[src/rtl/operand_fetch.sv]
// -----------------------------------------------------------------------------
// operand_fetch
//
// Pipeline stage between decode and execute. It reads two source registers
// from the register file and resolves each operand in priority order:
// the zero register, then the execute-stage result, then the writeback data,
// then the register-file data. A load still in execute whose destination
// feeds a used source stalls the stage. While stalled, the stage inserts a
// bubble downstream and counts the stall cycles.
//
// Ports
//   clk, rst                   clock; asynchronous active-low reset
//   in_valid / in_ready        handshake with decode
//   in_rn, in_rm, in_rd        source and destination register indices
//   in_use_rn, in_use_rm       marks which sources the instruction reads
//   in_reg_write, in_is_load   attributes of the decoded instruction
//   readRegA/B, readDataA/B    register-file read port
//   ex_*                       forwarding source from the execute stage
//   wb_*                       forwarding source from writeback
//   flush                      discards the output slot and blocks the input
//   out_valid / out_ready      handshake with execute
//   out_opA, out_opB           resolved operands
//   out_rd, out_reg_write,     destination and attributes forwarded
//   out_is_load                  to execute
//   stall_count                saturating count of load-use stall cycles
// -----------------------------------------------------------------------------
module operand_fetch #(
    parameter int DATA_WIDTH = 64,
    parameter int ADDR_WIDTH = 5,
    parameter int ZR         = 31
) (
    input  logic                  clk,
    input  logic                  rst,

    input  logic                  in_valid,
    output logic                  in_ready,
    input  logic [ADDR_WIDTH-1:0] in_rn,
    input  logic [ADDR_WIDTH-1:0] in_rm,
    input  logic [ADDR_WIDTH-1:0] in_rd,
    input  logic                  in_use_rn,
    input  logic                  in_use_rm,
    input  logic                  in_reg_write,
    input  logic                  in_is_load,

    output logic [ADDR_WIDTH-1:0] readRegA,
    output logic [ADDR_WIDTH-1:0] readRegB,
    input  logic [DATA_WIDTH-1:0] readDataA,
    input  logic [DATA_WIDTH-1:0] readDataB,

    input  logic                  ex_valid,
    input  logic [ADDR_WIDTH-1:0] ex_rd,
    input  logic                  ex_reg_write,
    input  logic                  ex_is_load,
    input  logic [DATA_WIDTH-1:0] ex_result,

    input  logic                  wb_write,
    input  logic [ADDR_WIDTH-1:0] wb_rd,
    input  logic [DATA_WIDTH-1:0] wb_data,

    input  logic                  flush,
    output logic                  out_valid,
    input  logic                  out_ready,
    output logic [DATA_WIDTH-1:0] out_opA,
    output logic [DATA_WIDTH-1:0] out_opB,
    output logic [ADDR_WIDTH-1:0] out_rd,
    output logic                  out_reg_write,
    output logic                  out_is_load,
    output logic [15:0]           stall_count
);

    localparam logic [ADDR_WIDTH-1:0] ZR_IDX = ADDR_WIDTH'(ZR);

    // Per-source views so that both operands share one resolution circuit.
    logic [ADDR_WIDTH-1:0] src_idx  [2];
    logic [DATA_WIDTH-1:0] rf_data  [2];
    logic [DATA_WIDTH-1:0] resolved [2];
    logic [1:0]            src_used;
    logic [1:0]            load_use;

    logic hazard;
    logic advance;
    logic take;

    assign readRegA = in_rn;
    assign readRegB = in_rm;

    assign src_idx[0]  = in_rn;
    assign src_idx[1]  = in_rm;
    assign rf_data[0]  = readDataA;
    assign rf_data[1]  = readDataB;
    assign src_used[0] = in_use_rn;
    assign src_used[1] = in_use_rm;

    genvar gi;
    generate
        for (gi = 0; gi < 2; gi++) begin : g_src
            logic not_zr;
            logic ex_hit;
            logic wb_hit;
            logic ld_hit;

            assign not_zr = (src_idx[gi] != ZR_IDX);
            // A load result is not available until after execute, so it is
            // never forwarded from ex; it stalls the consumer instead.
            assign ex_hit = ex_valid && ex_reg_write && !ex_is_load
                            && (ex_rd == src_idx[gi]) && not_zr;
            assign wb_hit = wb_write && (wb_rd == src_idx[gi]) && not_zr;
            assign ld_hit = ex_valid && ex_reg_write && ex_is_load
                            && (ex_rd == src_idx[gi]) && not_zr;

            assign resolved[gi] = !not_zr ? '0          :
                                  ex_hit  ? ex_result   :
                                  wb_hit  ? wb_data     :
                                            rf_data[gi];

            // Unused sources are resolved but can never stall the stage.
            assign load_use[gi] = src_used[gi] && ld_hit;
        end
    endgenerate

    assign hazard   = in_valid && (|load_use);
    assign advance  = !out_valid || out_ready;
    assign in_ready = advance && !hazard && !flush;
    assign take     = in_valid && in_ready;

    always_ff @(posedge clk or negedge rst) begin
        if (!rst) begin
            out_valid     <= 1'b0;
            out_opA       <= '0;
            out_opB       <= '0;
            out_rd        <= '0;
            out_reg_write <= 1'b0;
            out_is_load   <= 1'b0;
        end else if (flush) begin
            // Only the valid bit is cleared; the data registers are don't-care.
            out_valid <= 1'b0;
        end else if (advance) begin
            out_valid <= take;
            if (take) begin
                out_opA       <= resolved[0];
                out_opB       <= resolved[1];
                out_rd        <= in_rd;
                // Writes to the zero register are architecturally discarded.
                out_reg_write <= in_reg_write && (in_rd != ZR_IDX);
                out_is_load   <= in_is_load;
            end
        end
    end

    always_ff @(posedge clk or negedge rst) begin
        if (!rst) begin
            stall_count <= '0;
        end else if (hazard && !flush && (stall_count != 16'hFFFF)) begin
            stall_count <= stall_count + 16'd1;
        end
    end

endmodule

[config.mk]
export PLATFORM = asap7
export DESIGN_NAME = operand_fetch
export DESIGN_NICKNAME = d
export VERILOG_FILES = /design/src/rtl/operand_fetch.sv
export SDC_FILE = /design/constraint.sdc
export NUM_CORES = 1
export LEC_CHECK = 0
export CORE_ASPECT_RATIO = 0.9
export CORE_MARGIN = 1
export CORE_UTILIZATION = 30
export CORNER = WC
export DETAILED_ROUTE_END_ITERATION = 6
export DONT_BUFFER_PORTS = 1
export HOLD_SLACK_MARGIN = 15.0
export PLACE_DENSITY = 0.5
export SLEW_MARGIN = 10
export SYNTH_ARGS = -nofsm -noshare
export SYNTH_HDL_FRONTEND = slang
export SYNTH_SLANG_ARGS = --single-unit
[constraint.sdc]
# times in ps, capacitances in fF
create_clock -name clk -period 590 [get_ports clk]
set_input_delay 59 -clock clk [delete_from_list [all_inputs] [get_ports clk]]
set_output_delay 59 -clock clk [all_outputs]
set_load 2 [all_outputs]
==> Yosys cells after proc, flatten, opt, wreduce, memory -nomap -nowiden <==
Index checks and enable logic that the tools add are counted.
{ "word_totals": {"regBits": 152, "elab_cells": 57, "out_inout_bits": 163, "input_bits": 294} }
{ "op_classes": {"addsub": 1, "bitwise": 1, "mux": 8, "n_eq_ne": 8, "n_reduce_logical": 32} }
{ "ops": {"columns": ["cell", "count"], "rows": [
  ["2-to-1 mux 64 bit", 6],
  ["logical AND 1 bit", 24],
  ["equality test 5 bit", 4],
  ["adder 16 x 1 -> 16 bit (second input constant)", 1],
  ["!= test 16 bit (second input constant)", 1],
  ["!= test 5 bit (second input constant)", 3],
  ["zero test 1 bit", 4],
  ["AND reduction 3 bit", 1],
  ["2-to-1 mux 1 bit", 2],
  ["nonzero test 2 bit", 1],
  ["OR reduction 2 bit", 1],
  ["logical OR 1 bit", 1],
  ["inverter 1 bit", 1]
]} }

==> Depth between registers and ports, before layout <==
Gate-level depths: netlist of run 1.
{ "logic_depth": {"ltp_word": 13, "ltp_mapped": 7, "depth_no_buf": 5} }

==> Worst setup path before layout of run 1 <==
No wires, ideal clock.
{ "synth_timing": {"path_kind": "flip-flop to flip-flop", "from": "reg stall_count[0]", "to": "reg stall_count[14]", "t_arrival_ps": 393.2, "synth_period_minus_slack_ps": 431.4, "path_slack_ps": 158.6, "setup_time_ps": 38.2, "path_stages_with_launch": 6, "path_buffers": 0, "cell_sequence": "DFFASRHQNx1 > OR5x1 > OR3x1 > OR3x1 > OR4x1 > XNOR2x1"} }
{ "synth_via": {"elab_chain_cells": 2} }
{ "synth_lines": {"columns": ["element", "line", "rtl"], "rows": [
  ["start: declaration", "68", "output logic [15:0] stall_count"],
  ["start signal: assignment", "154", "stall_count <= stall_count + 16'd1;"],
  ["branches (longest 2 deep; another with adder 16 x 1 -> 16 bit)", null, null]
]} }
Parallel ways; which one is timed is not known.
A chain may end at the register's enable or synchronous reset.

==> Worst setup path after layout of run 1 <==
{ "layout_timing": {"from": "reg out_valid", "to": "reg out_opB[42]"} }
{ "layout_via": {"elab_chain_cells": 6} }
{ "layout_lines": {"columns": ["element", "line", "rtl"], "rows": [
  ["start: declaration", "61", "output logic out_valid,"],
  ["start signal: assignment", "138", "out_valid <= take;"],
  ["zero test 1 bit *", "122", "assign advance = !out_valid || out_ready;"],
  ["logical OR 1 bit *", "122", null],
  ["logical AND 1 bit (2 in a row)", "123", "assign in_ready = advance && !hazard && !flush;"],
  ["logical AND 1 bit", "124", "assign take = in_valid && in_ready;"],
  ["AND reduction 3 bit (no line) *", null, null],
  ["end signal: assignment", "141", "out_opB <= resolved[1];"],
  ["end: declaration", "64", "output logic [DATA_WIDTH-1:0] out_opB,"]
]} }
Every way passes the cells marked *; elsewhere a longest branch is shown, timed or not.

==> results.ini, run 1 <==
[run_status]
status = finished, final reports clean

[synthesis]
yosysWarningCount = 1
yosysSeqAreaShare_pct = 35.8
syn-instance-count = 1193
synth_ff_type = DFFASRHQNx1
syn-cell-area_um2 = 161
avgSynthCellArea_um2 = 0.135
synth_compound_area_share_pct = 26.3
synth_top_cell_area_share_pct = 35.8
synthSimpleGateAreaFrac_pct = 22.8
yosys.area.top_type = DFFASRHQNx1
synth_comb_area_leader = compound AO/OA/AOI/OAI gates
synth_xor_xnor_area_share_pct = 3.49
synthAdderAreaFrac_pct = 0
synthArstFlopShare_pct = 100
synth-seq-cells = 152
yosysUniqueCellTypes = 31
synthTopCellsByArea = DFFASRHQNx1 36%, AND3x1 12%, AO221x1 12%

[clocking]
clk_pin_slew_ps = 20
cts_sinks = 152
cts_tree = built
cts_root_buffer = BUFx8
cts_max_path_buffers = 2
numCtsBuffers = 17
htree_levels = 4
insertion_delay_ps = 119

[critical_path]
crit_path_end = out_opB[42]
critical_path.startpoint = out_valid
rrSetupSlack_ps = 94
r2r-end = out_opB[42]
critPathMaxFanout = 22
cp-end-kind = flip-flop
worst_ep_required_time_ps = 697
reg2reg_depth = 7
r2r-start = out_valid
critPathArrivalTime_ps = 602
worstSetupStartpointType = flip-flop
setup.worst_path.class = reg -> reg

[floorplanning]
die_h_um = 24.0
row_count = 81
io-pin-count = 457
initial_core_util_pct = 30.3
die_w_um = 26.4
die-area_um2 = 634
coreArea_um2 = 533

[power_and_ir_drop]
intPower_uw = 541
pwr-share-clk_pct = 36.8
irDropWorstVdd_uv = 1530
p_leak_nw = 1930
share_seq_of_total_power_pct = 31.0
power_density_mw_per_mm2 = 3890
sw_frac_of_total_pct = 31.5
p_comb_share_pct = 32.2
p_sw_uw = 250

[flow_run]
drv_cap = 0

[detailed_routing]
wl_um = 6260
drc_errors = 0
wire_per_inst_um = 3.39
drt_iter0_drc = 554
drt_first_pass_iters = 4
wl_m3_um = 2710
m4_length_um = 996
vias_per_cell = 8.55
drtAntennaViolNets = 0
vias = 15800
m2Wirelength_um = 2150

[timing]
slew_headroom_pct = 1.29
tns_ps = 0
worstMarginPinSlew_ps = 316
finalCritPeriodShare_pct = 84.1
finalSetupViolCount = 0
rsz0062_at_grt = false
finalHoldViolCount = 0
max_freq_mhz = 2020
slew_viol_final = 0
min_period_ps = 496
fin_skew_ps = 8.91

[placed_design]
placed_cells = 1381
hpwl_um = 3950
portBuffers = 0
gp_congestion = 0.573

[layout]
final_cell_mix = 443 x BUFx2, 222 x AND3x1, 157 x INVx1, 152 x DFFASRHQNx1, 152 x TIEHIx1
final_common_cell = BUFx2
syn_to_final_growth_pct = 26.4
nets = 1968
finalNonFillerCells = 1848
drive_above_1_share_pct = 40.4
n_antenna_cell = 0
fin_util_pct = 38.2

[global_routing]
overflow = 0
globalRouteTotalUtil_pct = 11.2
grt_pass1_vias = 13200
grt_pass1_wl_um = 8550
grt_max_degree = 151

[worst_hold_path]
hp-class = in -> reg

[sequential cells by signal, summed over array words and instances (netlist names)]
name,cells
out_rd,5
out_is_load,1
out_reg_write,1
stall_count,16
out_opB,64
out_valid,1
out_opA,64
[per-stage QoR]
stage	power (mW)	area (um^2)	setup WS, ps	hold slack, ps
after global placement	0.434	164	86.3	35.1
after global routing	0.821	204	74.6	15.1
after CTS	0.774	191	91.4	-19.6
final	0.792	204	94.0	21.6
after floorplan	0.414	168	159	30.8
after detailed placement	0.434	164	77.7	35.1
[layout make-up]
class,count,area [um^2]
fillers,2600,329
multi-input cells,728,84.7
flip-flops and latches,152,57.6
repair buffers,466,36.3
inverters,157,6.87
tie cells,152,6.65
clock buffers,26,6.47
well taps,162,4.72
clock inverters,5,0.452
[worst min path at each step]
stage / from / endpoint / slack, ps / depth (start not counted)
finish: ex_result[61] / out_opB[61] / 22 / 3
global route: ex_result[54] / out_opA[54] / 15 / 3
CTS: readDataA[24] / out_opA[24] / -20 / 2
detailed placement: rst / out_opA[34] / 35 / 0
global placement: rst / out_opA[34] / 35 / 0
floorplan: rst / out_is_load / 31 / 0
[synth_stat cells (all sizes together), types with 7 or more instances]
cell type  number
NAND2          11
AO221         129
XNOR2          31
AO22          129
BUF           155
OR4           107
AND3          222
DFFASRHQN     152
OR3            15
OA211          37
INV           157
AND4            7
[logic make-up (layout without fill, tap and decap cells)]
family	Yosys count	in the layout
DFF	152	152
and+or+nand+nor	390	390
AOI/OAI and AO/OA	303	303
buffers and inverters	312	654
other	1	152
xor gates and xnor gates	35	35
[what timing repair did]
item,4_1_cts,5_1_grt
setup buffers,0,0
endpoints found under the hold margin,304,160
hold buffers,283,150
[per-layer routing]
| metal | GRT usage [%] | vias up | part of all wire (%) |
|---|---|---|---|
| M1 | - | 5305 | - |
| M2 | 24.5 | 8458 | 34 |
| M3 | 19.8 | 1661 | 43 |
| M4 | 6.68 | 369 | 16 |
| M5 | 4.61 | 4 | 6.3 |
| M6 | 0.0676 | 0 | 0.048 |
| M7 | 0 | - | 0 |
[worst max-delay path, stage by stage, from the launching register on]
cell,delay [ps]
DFFASRHQNx1,104
NOR2x1,34
OR3x1,48
AO221x2,98
BUFx6f,62
BUFx6f,48
AO22x2,45
BUFx2,29
[power groups by stage]
stage / clock network (mW) / logic [mW] / registers (mW)
after detailed placement: 0 / 0.185 / 0.249
after global placement: 0 / 0.185 / 0.249
after floorplan: 0 / 0.166 / 0.248
after CTS: 0.297 / 0.232 / 0.246
after global routing: 0.306 / 0.267 / 0.247
final: 0.291 / 0.255 / 0.246
Note: power is estimated with default switching activity, not from simulation.
==> run 2: changes to the inputs <==
--- a/config.mk
+++ b/config.mk
@@ -12,7 +12,7 @@
 export DETAILED_ROUTE_END_ITERATION = 6
 export DONT_BUFFER_PORTS = 1
 export HOLD_SLACK_MARGIN = 15.0
-export PLACE_DENSITY = 0.5
+export PLACE_DENSITY = 0.52
 export SLEW_MARGIN = 10
 export SYNTH_ARGS = -nofsm -noshare
 export SYNTH_HDL_FRONTEND = slang
==> constraint.sdc (replaced) <==
# times in ps, capacitances in fF
create_clock -name clk -period 400 [get_ports clk]
set_input_delay 40 -clock clk [delete_from_list [all_inputs] [get_ports clk]]
set_output_delay 40 -clock clk [all_outputs]
set_load 2 [all_outputs]
==> run 2 against run 1 <==
Against the previous run:
- the run now ends with negative setup slack unresolved
- worst setup slack lost 110 ps
- non-clock buffer count grew 202
- clock power grew 55%
- largest cell class unchanged
- sequential power grew 47%
- critical endpoint is now stall_count[15]
- utilization grew 3.6 points
==> results.ini, run 2 (synthesis results as in run 1) <==
[run_status]
status = complete, but fails checks
violations = negative setup slack

[detailed_routing]
drt_first_pass_iters = 5  ; +1
wl_um = 6520  ; +4.2%
drtAntennaViolNets = 0  ; unchanged
vias = 17000  ; +7.3%
drt_iter0_drc = 679  ; +23%
drc_errors = 0  ; unchanged
vias_per_cell = 8.27  ; -3.3%
wire_per_inst_um = 3.18  ; -6.2%

[timing]
slew_headroom_pct = 34.6  ; +33 points
finalSetupViolCount = 49  ; +49
max_freq_mhz = 2420  ; +20%
finalHoldViolCount = 0  ; unchanged
rsz0062_at_grt = true
worstMarginPinSlew_ps = 209  ; -107 ps
fin_skew_ps = 10.2  ; +1.25 ps
finalCritPeriodShare_pct = 103  ; +19 points
min_period_ps = 414  ; -82.3 ps
slew_viol_final = 0  ; unchanged
fin_ws_ps = -13.7  ; -108 ps

[power_and_ir_drop]
pwr-share-clk_pct = 37.5  ; +0.7 points
sw_frac_of_total_pct = 32.4  ; +0.89 points
irDropWorstVdd_uv = 3080  ; +100%
p_sw_uw = 389  ; +56%
p_comb_share_pct = 32.4  ; +0.2 points
intPower_uw = 811  ; +50%
p_leak_nw = 2260  ; +17%
share_seq_of_total_power_pct = 30.1  ; -0.9 points
power_density_mw_per_mm2 = 5390  ; +39%

[global_routing]
overflow = 0  ; unchanged
grt_pass1_vias = 13500  ; +2.6%
grt_pass1_wl_um = 8540  ; about the same
globalRouteTotalUtil_pct = 11.2  ; +0.028 points
grt_max_degree = 131  ; -13%

[clocking]
cts_max_path_buffers = 2  ; unchanged
cts_root_buffer = BUFx8
insertion_delay_ps = 121  ; +2 ps
cts_tree = built
cts_sinks = 152  ; unchanged
numCtsBuffers = 17  ; unchanged
clk_pin_slew_ps = 21  ; about the same
htree_levels = 4  ; unchanged

[critical_path]
critPathMaxFanout = 3  ; -86%
setup.worst_path.class = reg -> reg
cp-end-kind = flip-flop
critPathArrivalTime_ps = 498  ; -105 ps
worstSetupStartpointType = flip-flop
worst_ep_required_time_ps = 484  ; -212 ps

[floorplanning]
coreArea_um2 = 533  ; unchanged
initial_core_util_pct = 30.3  ; unchanged
io-pin-count = 457  ; unchanged
die-area_um2 = 634  ; unchanged
die_h_um = 24.0  ; unchanged
row_count = 81  ; unchanged
die_w_um = 26.4  ; unchanged

[placed_design]
placed_cells = 1430  ; +3.5%
gp_congestion = 0.589  ; +2.8%
portBuffers = 0  ; unchanged
hpwl_um = 4210  ; +6.8%

[layout]
finalNonFillerCells = 2051  ; +11%
reg_top3 = out_opA x64, out_opB x64, stall_count x16
final_cell_mix = 605 x BUFx2, 222 x AND3x1, 157 x INVx1, 152 x DFFASRHQNx1, 152 x TIEHIx1
fill_cells = 2532  ; -2.6%
nets = 2170  ; +10%
final_common_cell = BUFx2
n_antenna_cell = 0  ; unchanged
syn_to_final_growth_pct = 38.3
fin_util_pct = 41.8  ; +3.6 points
drive_above_1_share_pct = 47.2  ; +6.8 points

[worst_hold_path]
hp-class = in -> async

[flow_run]
drv_cap = 0  ; unchanged

run 2: cell type report:
cell class	instances	area [um^2]	area share [%]
clock buffers	23	6.44	2.89
clock inverters	9	1.53	0.687
inverters	157	6.87	3.08
multi-input cells	728	84.9	38.1
flip-flops and latches	152	57.6	25.9
well taps	162	4.72	2.12
tie cells	152	6.65	2.98
repair buffers	668	54.2	24.3
run 2: power groups by stage:
| stage | logic [mW] | registers, mW | clock network [mW] |
|---|---|---|---|
| after CTS | 0.330 | 0.361 | 0.461 |
| final | 0.390 | 0.362 | 0.451 |
| after floorplan | 0.245 | 0.365 | 0 |
| after global placement | 0.278 | 0.366 | 0 |
| after global routing | 0.406 | 0.364 | 0.473 |
| after detailed placement | 0.279 | 0.366 | 0 |
run 2: timing repair:
| item | 4_1_cts | 5_1_grt |
|---|---|---|
| setup buffers | 0 | 5 |
| endpoints found under the hold margin | 304 | 164 |
| hold buffers | 293 | 284 |
| endpoints found under the setup margin | 18 | 116 |
| pin swaps | 4 | 27 |
| cloned | 0 | 5 |
run 2: through the flow:
step	hold WS [ps]	setup TNS [ps]	worst slack, ps	total power [mW]	cell area, um^2
6_report	21.1	-310	-13.7	1.20	223
5_1_grt	14.5	-1019	-22.5	1.24	223
4_1_cts	-36.5	-66.0	-18.2	1.15	198
3_5_place_dp	16.1	-327	-19.0	0.645	169
3_3_place_gp	16.2	-131	-18.9	0.644	169
2_1_floorplan	11.8	-126	-31.4	0.610	168
run 2: per-layer routing:
metal  vias up  GRT usage [%]  wire (um)
M4         441           6.72       1060
M7           -              0          0
M2        8783           23.9       2150
M6           0              0          0
M5           2           5.39        440
M3        2016           19.9       2870
M1        5711              -          -
run 2: path summary, 6_finish.rpt:
| kind | start | slack, ps | to | cells after the start |
|---|---|---|---|---|
| worst max-delay path | stall_count[4] | -14 | stall_count[15] | 5 |
| worst min-delay path | rst | 21 | out_opB[47] | 5 |
| worst max register to register | stall_count[4] | -14 | stall_count[15] | 5 |
| worst min register to register | stall_count[14] | 103 | stall_count[15] | 2 |
| max in group asynchronous | rst | 215 | out_opA[32] | 6 |
| min in group clk | readDataA[28] | 22 | out_opA[28] | 4 |
run 2: critical path, stage by stage (launching register included):
cell	delay (ps)
DFFASRHQNx1	93
OR5x1	92
OR3x1	63
OR3x1	54
OR4x1	56
NAND2x1	18
==> run 3: changes to the inputs <==
--- a/config.mk
+++ b/config.mk
@@ -12,7 +12,6 @@
 export DETAILED_ROUTE_END_ITERATION = 6
 export DONT_BUFFER_PORTS = 1
 export HOLD_SLACK_MARGIN = 15.0
-export PLACE_DENSITY = 0.52
 export SLEW_MARGIN = 10
 export SYNTH_ARGS = -nofsm -noshare
 export SYNTH_HDL_FRONTEND = slang
==> constraint.sdc (replaced) <==
# times in ps, capacitances in fF
create_clock -name clk -period 400 [get_ports clk]
set_input_delay 120 -clock clk [delete_from_list [all_inputs] [get_ports clk]]
set_output_delay 120 -clock clk [all_outputs]
set_load 2 [all_outputs]
==> run 3 against run 2 <==
Against the previous run:
- the flow still finishes with violations (negative setup slack)
- combinational power shrank 22%
- hold slack gained 0.56 ps
- sequential share of layout area grew 5.2 points
- cell count shrank 26%
- clock skew grew 0.59 ps
- register-to-register slack lost 8 ps
- largest cell class unchanged
- fmax shrank 4.4%
- routed wire length shrank 13%
- critical path depth shrank 1
- cell area shrank 17%
==> results.ini, run 3 (synthesis results as in run 1) <==
[layout]
finalNonFillerCells = 1515  ; -26%
design_area_um2 = 185  ; -17%
nets = 1634  ; -25%
multi_input_area_um2 = 86.0  ; +1.3%
ff_latch_area_um2 = 57.6  ; unchanged
final_common_cell = AND3x1
reg_top3 = out_opA x64, out_opB x64, stall_count x16
fill_cells = 2389  ; -5.6%
drive_above_1_share_pct = 27.6  ; -20 points
n_antenna_cell = 0  ; unchanged
final_cell_mix = 222 x AND3x1, 152 x DFFASRHQNx1, 152 x TIEHIx1, 142 x INVx1, 128 x AO221x1
syn_to_final_growth_pct = 15.0

[detailed_routing]
vias_per_cell = 9.25  ; +12%
vias = 14000  ; -17%
drt_first_pass_iters = 5  ; unchanged
wl_um = 5690  ; -13%
wire_per_inst_um = 3.75  ; +18%
drtAntennaViolNets = 0  ; unchanged
drc_errors = 0  ; unchanged
drt_iter0_drc = 543  ; -20%

[timing]
max_freq_mhz = 2310  ; -4.4%
slew_headroom_pct = 16.6  ; -18 points
slew_viol_final = 0  ; unchanged
fin_skew_ps = 10.7  ; +0.587 ps
rsz0062_at_grt = true
min_period_ps = 433  ; +19.2 ps
finalCritPeriodShare_pct = 108  ; +4.8 points
finalHoldViolCount = 0  ; unchanged
fin_ws_ps = -32.9  ; -19.2 ps
finalSetupViolCount = 147  ; +200%
worstMarginPinSlew_ps = 267  ; +57.6 ps

[placed_design]
hpwl_um = 4210  ; about the same
placed_cells = 1454  ; +1.7%
placed_area_um2 = 173  ; +2.3%
gp_congestion = 0.593  ; +0.76%
portBuffers = 0  ; unchanged

[floorplanning]
io-pin-count = 457  ; unchanged
die_h_um = 24.0  ; unchanged
die_w_um = 26.4  ; unchanged
row_count = 81  ; unchanged
initial_core_util_pct = 30.3  ; unchanged
die-area_um2 = 634  ; unchanged
coreArea_um2 = 533  ; unchanged

[global_routing]
globalRouteTotalUtil_pct = 10.4  ; -0.83 points
grt_max_degree = 153  ; +17%
overflow = 0  ; unchanged
grt_pass1_wl_um = 7960  ; -6.8%
grt_pass1_vias = 12000  ; -11%

[power_and_ir_drop]
p_leak_nw = 1810  ; -20%
irDropWorstVdd_uv = 2150  ; -30%
power_density_mw_per_mm2 = 6010  ; +11%
power_mw = 1.11  ; -7.4%

[critical_path]
cp-end-kind = output pin
worstSetupStartpointType = primary input
critPathArrivalTime_ps = 313  ; -185 ps
setup.worst_path.class = in -> out
critPathMaxFanout = 4  ; +1
worst_ep_required_time_ps = 280  ; -204 ps

[clocking]
cts_tree = built
cts_max_path_buffers = 2  ; unchanged
numCtsBuffers = 17  ; unchanged
htree_levels = 4  ; unchanged
cts_sinks = 152  ; unchanged
clk_pin_slew_ps = 19  ; about the same
cts_root_buffer = BUFx8
insertion_delay_ps = 120  ; about the same

[run_status]
violations = negative setup slack
status = complete, but fails checks

[flow_run]
drv_cap = 0  ; unchanged

[worst_hold_path]
hp-class = in -> reg

-- run 3: changes by cell type in the layout (fill, tap and decap cells not counted), sizes merged --
cell | previous run | this run
BUF | 691 | 157
CKINVDC | 3 | 1
-- run 3: through the flow --
stage               hold WS [ps]  setup TNS [ps]  setup slack (ps)  utilization (%)
floorplan                   82.1           -5164              -125                -
global placement            89.4           -8821             -80.5             32.4
detailed placement          91.7           -8727             -78.4             32.4
CTS                         15.6            -561             -35.2             34.3
global route                16.1           -2894             -42.7             34.8
finish                      21.7           -1716             -32.9             34.8
-- run 3: worst max-delay path: stages --
cell and delay, ps:
AND5x2 54, AND4x1 51, AOI22x1 22, OA211x2 66
-- run 3: area by class of cell --
cell class / count / share of cell area (%)
timing repair buffer: 132 / 8.28
multi-input combinational: 728 / 46.4
tap: 162 / 2.55
clock buffer: 25 / 3.64
sequential: 152 / 31.1
inverter: 157 / 4.01
clock inverter: 7 / 0.441
tie: 152 / 3.59
-- run 3: repair_timing --
| item | in CTS | in global routing |
|---|---|---|
| gates cloned | 0 | 1 |
| setup buffers | 11 | 5 |
| endpoints found under the hold margin | 160 | 1 |
| hold buffers | 10 | 1 |
| setup endpoints to repair | 31 | 165 |
| pin swaps | 23 | 20 |
-- run 3: path summary, 6_finish.rpt --
check | from | end | slack [ps] | cells past startpoint
min in group asynchronous | rst | out_opB[13] | 27 | 2
worst max-delay path | in_valid | in_ready | -33 | 4
worst min register to register | out_rd[4] | out_rd[4] | 104 | 2
max in group asynchronous | rst | out_opA[34] | 222 | 3
worst min-delay path | flush | out_valid | 22 | 2
worst max register to register | stall_count[4] | stall_count[14] | -21 | 6
-- run 3: per-layer routing --
layer / part of all wire [%] / wire [um] / vias up / track usage [%]
M1: - / - / 4636 / -
M2: 32 / 1800 / 7440 / 22.0
M3: 43 / 2460 / 1591 / 18.6
M4: 18 / 1030 / 340 / 6.57
M5: 6.9 / 395 / 2 / 4.56
M6: 0 / 0 / 0 / 0
M7: 0 / 0 / - / 0
-- run 3: where the power goes --
group	total [mW]	switching, mW	internal, mW
combinational	0.304	0.174	0.128
clock	0.448	0.161	0.287
sequential	0.362	0.0155	0.346
